**config.mk**
```make
export PLATFORM = ihp-sg13g2
export DESIGN_NAME = pirdsp_simd_mult_flat
export DESIGN_NICKNAME = d
export VERILOG_FILES = /design/src/rtl/pirdsp_pkg.sv /design/src/rtl/pirdsp_simd_mult_if.sv /design/src/rtl/pirdsp_simd_pair.sv /design/src/rtl/pirdsp_simd_mult.sv /design/src/flat_wrapper.sv
export SDC_FILE = /design/constraint.sdc
export NUM_CORES = 2
export LEC_CHECK = 0
export BUFFER_PORTS_ARGS = -buffer_cell sg13g2_buf_1
export CAP_MARGIN = 20
export CORE_MARGIN = 20
export CORE_UTILIZATION = 68
export CTS_CLUSTER_DIAMETER = 80
export DETAILED_ROUTE_END_ITERATION = 8
export HOLD_SLACK_MARGIN = 0.02
export PLACE_DENSITY = 0.85
export SLEW_MARGIN = 20
export SYNTH_ARGS = -nofsm -noshare
export SYNTH_HDL_FRONTEND = slang
export SYNTH_SLANG_ARGS = --single-unit
```
**constraint.sdc**
```tcl
create_clock -name clk -period 5 [get_ports clk]
set_clock_uncertainty 0.1 [all_clocks]
set_input_delay 0 -clock clk [delete_from_list [all_inputs] [get_ports clk]]
set_output_delay 0 -clock clk [all_outputs]
set_load 0.01 [all_outputs]
```
**src/rtl/pirdsp_pkg.sv**
```systemverilog
// Shared constants and types for the PIR-DSP SIMD multiplier.
// Holds the mode encodings, default geometry and the control bundle that travels with each operand.
package pirdsp_pkg;

  localparam logic MODE_NARROW = 1'b0;
  localparam logic MODE_WIDE   = 1'b1;

  localparam int DEF_LANE_W = 9;
  localparam int DEF_LANES  = 6;

  typedef struct packed {
    logic mode;
    logic isSigned;
    logic accEn;
  } ctrl_t;

endpackage

```
**src/rtl/pirdsp_simd_mult_if.sv**
```systemverilog
// Operand/result bus of the SIMD multiplier.
// The valid/ready pair on each side forms an elastic handshake.
interface pirdsp_simd_mult_if
  import pirdsp_pkg::*;
#(
  parameter int LANE_W = DEF_LANE_W,
  parameter int LANES  = DEF_LANES
);

  logic                       in_valid;
  logic                       in_ready;
  logic [LANES*LANE_W-1:0]    a;
  logic [LANES*LANE_W-1:0]    b;
  logic                       mode;
  logic                       is_signed;
  logic                       acc_en;
  logic                       out_valid;
  logic                       out_ready;
  logic [LANES*2*LANE_W-1:0]  y;
  logic [LANES-1:0]           ovf;

  modport master (
    output in_valid, a, b, mode, is_signed, acc_en, out_ready,
    input  in_ready, out_valid, y, ovf
  );

  modport slave (
    input  in_valid, a, b, mode, is_signed, acc_en, out_ready,
    output in_ready, out_valid, y, ovf
  );

endinterface

```
**src/rtl/pirdsp_simd_pair.sv**
```systemverilog
// One 2W x 2W multiplier slice: two independent W x W products or one fused 2W x 2W product.
// Products are formed at the input and then carried through DEPTH advance-gated registers.
module pirdsp_simd_pair
  import pirdsp_pkg::*;
#(
  parameter int LANE_W = DEF_LANE_W,
  parameter int DEPTH  = 1
) (
  input  logic                  clk,
  input  logic                  rst,
  input  logic                  i_adv,
  input  logic [2*LANE_W-1:0]   i_a,
  input  logic [2*LANE_W-1:0]   i_b,
  input  logic                  i_mode,
  input  logic                  i_isSigned,
  output logic [4*LANE_W-1:0]   o_prod
);

  localparam int W = LANE_W;

  logic [2*W-1:0] w_aLoExt, w_bLoExt, w_aHiExt, w_bHiExt;
  logic [4*W-1:0] w_aWideExt, w_bWideExt;
  logic [2*W-1:0] w_loProd, w_hiProd;
  logic [4*W-1:0] w_wideProd;
  logic [4*W-1:0] w_prod;

  // Extending operands to the product width makes the truncated product exact for both signednesses.
  always_comb begin
    w_aLoExt   = {{W{i_isSigned & i_a[W-1]}}, i_a[W-1:0]};
    w_bLoExt   = {{W{i_isSigned & i_b[W-1]}}, i_b[W-1:0]};
    w_aHiExt   = {{W{i_isSigned & i_a[2*W-1]}}, i_a[2*W-1:W]};
    w_bHiExt   = {{W{i_isSigned & i_b[2*W-1]}}, i_b[2*W-1:W]};
    w_aWideExt = {{2*W{i_isSigned & i_a[2*W-1]}}, i_a};
    w_bWideExt = {{2*W{i_isSigned & i_b[2*W-1]}}, i_b};
    w_loProd   = w_aLoExt * w_bLoExt;
    w_hiProd   = w_aHiExt * w_bHiExt;
    w_wideProd = w_aWideExt * w_bWideExt;
    w_prod     = (i_mode == MODE_WIDE) ? w_wideProd : {w_hiProd, w_loProd};
  end

  if (DEPTH == 0) begin : g_noPipe
    assign o_prod = w_prod;
  end else begin : g_pipe
    logic [4*W-1:0] r_prod [DEPTH];

    always_ff @(posedge clk or posedge rst) begin
      if (rst) begin
        for (int k = 0; k < DEPTH; k++) r_prod[k] <= '0;
      end else if (i_adv) begin
        r_prod[0] <= w_prod;
        for (int k = 1; k < DEPTH; k++) r_prod[k] <= r_prod[k-1];
      end
    end

    assign o_prod = r_prod[DEPTH-1];
  end

endmodule

```
**src/rtl/pirdsp_simd_mult.sv**
```systemverilog
// Pipelined SIMD multiplier with run-time lane fusion, signedness select and per-lane accumulate.
// The output register doubles as the accumulator; the whole pipe moves on a single advance signal.
module pirdsp_simd_mult
  import pirdsp_pkg::*;
#(
  parameter int LANE_W = DEF_LANE_W,
  parameter int LANES  = DEF_LANES,
  parameter int STAGES = 2
) (
  input logic clk,
  input logic rst,
  pirdsp_simd_mult_if.slave bus
);

  localparam int W     = LANE_W;
  localparam int SW    = 2 * W;
  localparam int PAIRS = LANES / 2;
  localparam int DEPTH = STAGES - 1;

  logic                 w_adv;
  ctrl_t                w_inCtrl;
  logic                 w_lastValid;
  ctrl_t                w_lastCtrl;
  logic [LANES*SW-1:0]  w_yNext;
  logic [LANES-1:0]     w_ovfNext;

  logic                 r_outValid;
  logic [LANES*SW-1:0]  r_y;
  logic [LANES-1:0]     r_ovf;

  assign w_adv    = !r_outValid || bus.out_ready;
  assign w_inCtrl = '{mode: bus.mode, isSigned: bus.is_signed, accEn: bus.acc_en};

  if (DEPTH == 0) begin : g_noCtrlPipe
    assign w_lastValid = bus.in_valid;
    assign w_lastCtrl  = w_inCtrl;
  end else begin : g_ctrlPipe
    logic  r_vPipe [DEPTH];
    ctrl_t r_cPipe [DEPTH];

    // Valid and control bundle shadow the product registers inside each pair.
    always_ff @(posedge clk or posedge rst) begin
      if (rst) begin
        for (int k = 0; k < DEPTH; k++) begin
          r_vPipe[k] <= 1'b0;
          r_cPipe[k] <= '0;
        end
      end else if (w_adv) begin
        r_vPipe[0] <= bus.in_valid;
        r_cPipe[0] <= w_inCtrl;
        for (int k = 1; k < DEPTH; k++) begin
          r_vPipe[k] <= r_vPipe[k-1];
          r_cPipe[k] <= r_cPipe[k-1];
        end
      end
    end

    assign w_lastValid = r_vPipe[DEPTH-1];
    assign w_lastCtrl  = r_cPipe[DEPTH-1];
  end

  for (genvar j = 0; j < PAIRS; j++) begin : g_pair
    logic [2*SW-1:0] w_prod;
    logic [2*SW-1:0] w_old;
    logic [2*SW:0]   w_sumWide;
    logic [SW:0]     w_sumLo, w_sumHi;
    logic            w_ovfWide, w_ovfLo, w_ovfHi;
    logic [2*SW-1:0] w_ySlot;
    logic [1:0]      w_ovfSlot;

    pirdsp_simd_pair #(
      .LANE_W (LANE_W),
      .DEPTH  (DEPTH)
    ) u_pair (
      .clk        (clk),
      .rst        (rst),
      .i_adv      (w_adv),
      .i_a        (bus.a[j*SW +: SW]),
      .i_b        (bus.b[j*SW +: SW]),
      .i_mode     (bus.mode),
      .i_isSigned (bus.is_signed),
      .o_prod     (w_prod)
    );

    assign w_old = r_y[j*2*SW +: 2*SW];

    // Previous y is reinterpreted in whatever slot layout the arriving result uses.
    always_comb begin
      w_sumWide = {1'b0, w_old} + {1'b0, w_prod};
      w_sumLo   = {1'b0, w_old[SW-1:0]} + {1'b0, w_prod[SW-1:0]};
      w_sumHi   = {1'b0, w_old[2*SW-1:SW]} + {1'b0, w_prod[2*SW-1:SW]};
      w_ovfWide = w_sumWide[2*SW];
      w_ovfLo   = w_sumLo[SW];
      w_ovfHi   = w_sumHi[SW];
      if (w_lastCtrl.isSigned) begin
        w_ovfWide = (w_old[2*SW-1] == w_prod[2*SW-1]) && (w_sumWide[2*SW-1] != w_old[2*SW-1]);
        w_ovfLo   = (w_old[SW-1] == w_prod[SW-1]) && (w_sumLo[SW-1] != w_old[SW-1]);
        w_ovfHi   = (w_old[2*SW-1] == w_prod[2*SW-1]) && (w_sumHi[SW-1] != w_old[2*SW-1]);
      end
      w_ySlot   = w_prod;
      w_ovfSlot = 2'b00;
      if (w_lastCtrl.accEn) begin
        if (w_lastCtrl.mode == MODE_WIDE) begin
          w_ySlot   = w_sumWide[2*SW-1:0];
          w_ovfSlot = {2{w_ovfWide}};
        end else begin
          w_ySlot   = {w_sumHi[SW-1:0], w_sumLo[SW-1:0]};
          w_ovfSlot = {w_ovfHi, w_ovfLo};
        end
      end
    end

    assign w_yNext[j*2*SW +: 2*SW] = w_ySlot;
    assign w_ovfNext[2*j +: 2]     = w_ovfSlot;
  end

  // Bubbles clear out_valid but leave y untouched so the next accumulate sees the last real result.
  always_ff @(posedge clk or posedge rst) begin
    if (rst) begin
      r_outValid <= 1'b0;
      r_y        <= '0;
      r_ovf      <= '0;
    end else if (w_adv) begin
      r_outValid <= w_lastValid;
      if (w_lastValid) begin
        r_y   <= w_yNext;
        r_ovf <= w_ovfNext;
      end
    end
  end

  assign bus.in_ready  = w_adv;
  assign bus.out_valid = r_outValid;
  assign bus.y         = r_y;
  assign bus.ovf       = r_ovf;

endmodule

```
**src/flat_wrapper.sv**
```systemverilog
// flat-port wrapper written by rule: the top's interface ports become plain ports
module pirdsp_simd_mult_flat import pirdsp_pkg::*;
#(
  parameter int LANE_W = DEF_LANE_W,
  parameter int LANES  = DEF_LANES,
  parameter int STAGES = 2
)
  (clk, rst, bus_in_valid, bus_a, bus_b, bus_mode, bus_is_signed, bus_acc_en, bus_out_ready, bus_in_ready, bus_out_valid, bus_y, bus_ovf);
  pirdsp_simd_mult_if #(.LANE_W(LANE_W), .LANES(LANES)) bus_i ();
  input logic clk;
  input logic rst;
  input wire logic [$bits(bus_i.in_valid)-1:0] bus_in_valid;
  input wire logic [$bits(bus_i.a)-1:0] bus_a;
  input wire logic [$bits(bus_i.b)-1:0] bus_b;
  input wire logic [$bits(bus_i.mode)-1:0] bus_mode;
  input wire logic [$bits(bus_i.is_signed)-1:0] bus_is_signed;
  input wire logic [$bits(bus_i.acc_en)-1:0] bus_acc_en;
  input wire logic [$bits(bus_i.out_ready)-1:0] bus_out_ready;
  output wire logic [$bits(bus_i.in_ready)-1:0] bus_in_ready;
  output wire logic [$bits(bus_i.out_valid)-1:0] bus_out_valid;
  output wire logic [$bits(bus_i.y)-1:0] bus_y;
  output wire logic [$bits(bus_i.ovf)-1:0] bus_ovf;
  assign bus_i.in_valid = bus_in_valid;
  assign bus_i.a = bus_a;
  assign bus_i.b = bus_b;
  assign bus_i.mode = bus_mode;
  assign bus_i.is_signed = bus_is_signed;
  assign bus_i.acc_en = bus_acc_en;
  assign bus_i.out_ready = bus_out_ready;
  assign bus_in_ready = bus_i.in_ready;
  assign bus_out_valid = bus_i.out_valid;
  assign bus_y = bus_i.y;
  assign bus_ovf = bus_i.ovf;
  pirdsp_simd_mult #(.LANE_W(LANE_W), .LANES(LANES), .STAGES(STAGES)) u_core (.clk(clk), .rst(rst), .bus(bus_i));
endmodule
```
==> impl_results.md <==
* Pin count of the biggest net entering global routing at 9
* CTS Buf Count at 41
* Logic pwr share at 85.9%
* H-tree levels at 3
* Hold Violations, Final at 0
* Arrival time worst endpoint at 4.98 ns
* Vias in the first global route at 87800
* Total wire length at 380000 um
* Initial Utilization at 68.5%
* Critical Path Source: bus_b[1]
* Psw at 0.0257 W
* Number of max-cap violations at 0
* Root buf cell: buf_16
* Fraction of layout cells with a size suffix above 1 at 2.51%
* Post-synthesis instance area at 156000 um2
* Avg WL per Cell at 25.7 um
* CP startpoint kind: primary input
* CP max stage delay at 0.25 ns
* CP endpoint kind: register
* GR Util Metal4 at 2.12%
* Hold Crit Class: primary input to register
* Reg power frac at 9.9%
* Upper clock frequency limit at 201 MHz
* VDD IR-drop max at 0.0201 V
* Die Area at 270000 um2
* Mapped Avg Cell Area at 10.5 um2
* Minimum clock period at 4.97 ns
* Area leader, netlist: xnor2_1
* Die Ht at 520 um
* Reg2Reg Setup Slack at 0.24 ns
* Placed Area at 151000 um2
* CTS Sinks at 227
* Syn Nets at 15000
* Overflow after GRT at 0
* Metal2 track demand over resource at 41.0%
* Via-to-Cell Ratio at 6.80
* I/O Buffers at 230
* #FFs+latches synth at 227
* Critical path's slowest cell: nor3_2
* Clk buf depth at 3
* GR peak layer: Metal2
* Hold Path Origin: bus_a[18]
* CTS tree: done
* Router iterations before antenna repair at 5
* Ys flop type: dfrbpq_1
* Fin nets at 14900
* P_int at 0.0221 W
* P&R area growth vs syn at -0.904%
* Final setup TNS at 0 ns
* Final HPWL DP at 318000 um
* Io pins at 231
* Clk slew on worst S/H paths at 0.02 ns
* Tapcell count at 0
* Via count at 101000
* Seq/Total Area, Yosys at 7.11%
* Finished Layout Cells at 14800
* Mapped Cells at 14900
* Slew HR at 66.2%
* Reg2reg start: u_core.g_pair[1].u_pair.o_prod[1]
* Outcome: complete, no violations
* Worst Path Required at 5.00 ns
* Gpl congestion at 0.581
* Hold Path Stages at 4
* Max-fanout violation count at 0
* Fill cell count at 12000
* Design Area, Final at 155000 um2
* CP Class: primary input to register
* Max Transition Viols Final at 0
* Max FO, Critical Path at 8
* Pwr Total at 0.0479 W
* Reg2reg path depth at 30
* RSZ-0062 raised after global routing: yes
* Static Leak at 5380 nW
* Drt first-iter violations at 8782
* Top cell type's share of synthesized area at 19.4%
* Row Count at 126
* Period Utilization, post-route at 99.4%
* Sw Ratio at 53.8%
* Distinct cells, synth at 37
* Area contributors post-synth: xnor2_1 19%, nand2_1 10%, o21ai_1 9.4%, dfrbpq_1 7.1%, nor2_1 6.5%
* Initial antenna violation count at 0
* PwrDens at 309 nW/um2
* First-pass GRT wire length at 573000 um
* Chip Width at 520 um
* CORE AREA at 228000 um2
* Endpoints failing setup at 0
* Worst-Margin Slew at 0.847 ns
* Final ANT Viol Nets at 0
* Worst skew pair latency at 0.30 ns
* Cells after DPL at 14500
* GRT Total Usage at 16.8%
* Clock share of power at 4.1%
* Synth Warn # at 1
* Hold Slack at 0.106 ns
* DRC viols at 0
* Grt Metal3 use at 25.8%
==> flip-flops by register name (all words and copies together) (netlist names) <==
name                         count
u_core.g_pair.u_pair.o_prod    108
u_core.bus.out_valid             1
u_core.bus.ovf                   6
u_core.bus.y                   108
u_core.g_ctrlPipe.r_cPipe        3
u_core.g_ctrlPipe.r_vPipe        1
==> cell usage in the layout (no fill, tap or decap), drive strengths merged, types with 58 or more instances in the layout <==
master,Yosys,final
and3,58,58
nand2,2237,2237
xor2,656,656
nand4,167,167
a21o,304,304
nor3,187,187
inv,494,499
or2,284,284
nor2b,211,211
nand3,343,343
buf,1865,1788
a22oi,341,341
a221oi,152,152
and2,379,379
nor2,1409,1409
nand2b,367,367
mux2,178,178
o21ai,1626,1626
nand3b,78,78
a21oi,1078,1078
xnor2,2088,2088
dfrbpq,227,227
==> power by group through the flow <==
stage                     Combinational, W  Sequential, W  Clock (W)
after floorplan                     0.0328        0.00418          0
after global placement              0.0369        0.00468          0
after detailed placement            0.0388        0.00475          0
after CTS                           0.0391        0.00473    0.00196
after global routing                0.0448        0.00486    0.00204
final                               0.0411        0.00476    0.00198
==> final timing paths <==
path / to
setup / recovery: u_core.g_pair[0].u_pair.o_prod[35]
hold / removal: u_core.g_pair[1].u_pair.o_prod[0]
setup reg to reg: u_core.bus.y[70]
hold reg to reg: u_core.g_pair[1].u_pair.o_prod[20]
max in group asynchronous: u_core.g_pair[2].u_pair.o_prod[5]
min in group asynchronous: u_core.bus.y[58]
==> critical path, delay by kind of cell <==
family / cells / cell delay [ns]
AOI/OAI and AO/OA: 13 / 1.56
xor gates and xnor gates: 4 / 0.69
buffers and inverters: 9 / 1.12
and+or+nand+nor: 11 / 1.59
==> repair_timing <==
item / 4_1_cts / 5_1_grt
endpoints found under the setup margin: 15 / 55
setup buffers: 4 / 245
hold endpoints to repair: 3 / 0
resized for setup: 2 / 122
pin swaps: 4 / 192
hold buffers: 3 / 0
==> per-layer routing <==
metal / vias to the layer above / routed length (um)
Metal1: 48200 / -
Metal2: 44900 / 171000
Metal3: 7263 / 159000
Metal4: 207 / 48100
Metal5: - / 1580
==> logic make-up after synthesis <==
| group | count (synthesis) | synth area share (%) |
|---|---|---|
| xor+xnor | 2744 | 25.5 |
| flops | 227 | 7.11 |
| buf+inv | 2359 | 12.8 |
| compound gates | 3501 | 22.0 |
| simple gates | 5854 | 30.6 |
| mux | 178 | 2.06 |
==> cells in the mapped netlist (183+ instances only) <==
master / number
a22oi_1: 341
nor3_1: 183
dfrbpq_1: 227
nor2_1: 1399
buf_1: 1248
inv_1: 489
a21oi_1: 1068
xnor2_1: 2088
nand3_1: 343
nand2b_1: 367
or2_1: 284
nor2b_1: 210
buf_2: 335
nand2_1: 2231
and2_1: 379
o21ai_1: 1626
a21o_1: 304
xor2_1: 656
==> stage by stage <==
| step | util, % | setup slack (ns) |
|---|---|---|
| after CTS | 66.9 | 0.00575 |
| after detailed placement | 65.9 | -0.378 |
| after global placement | 65.9 | -0.197 |
| final | 67.9 | 0.0276 |
| after global routing | 67.9 | -0.212 |
| after floorplan | - | 0.595 |
==> layout make-up <==
type / instances / area, um2 / share of cell area [%]
antenna: 3 / 16.3 / 0.0105
sequential: 227 / 11100 / 7.17
timing repair buffer: 1745 / 13600 / 8.77
clock inverter: 5 / 32.7 / 0.0211
inverter: 494 / 2700 / 1.74
multi-input combinational: 12300 / 126000 / 81.0
clock buffer: 46 / 2020 / 1.30
Note: power is estimated with default switching activity, not from simulation.
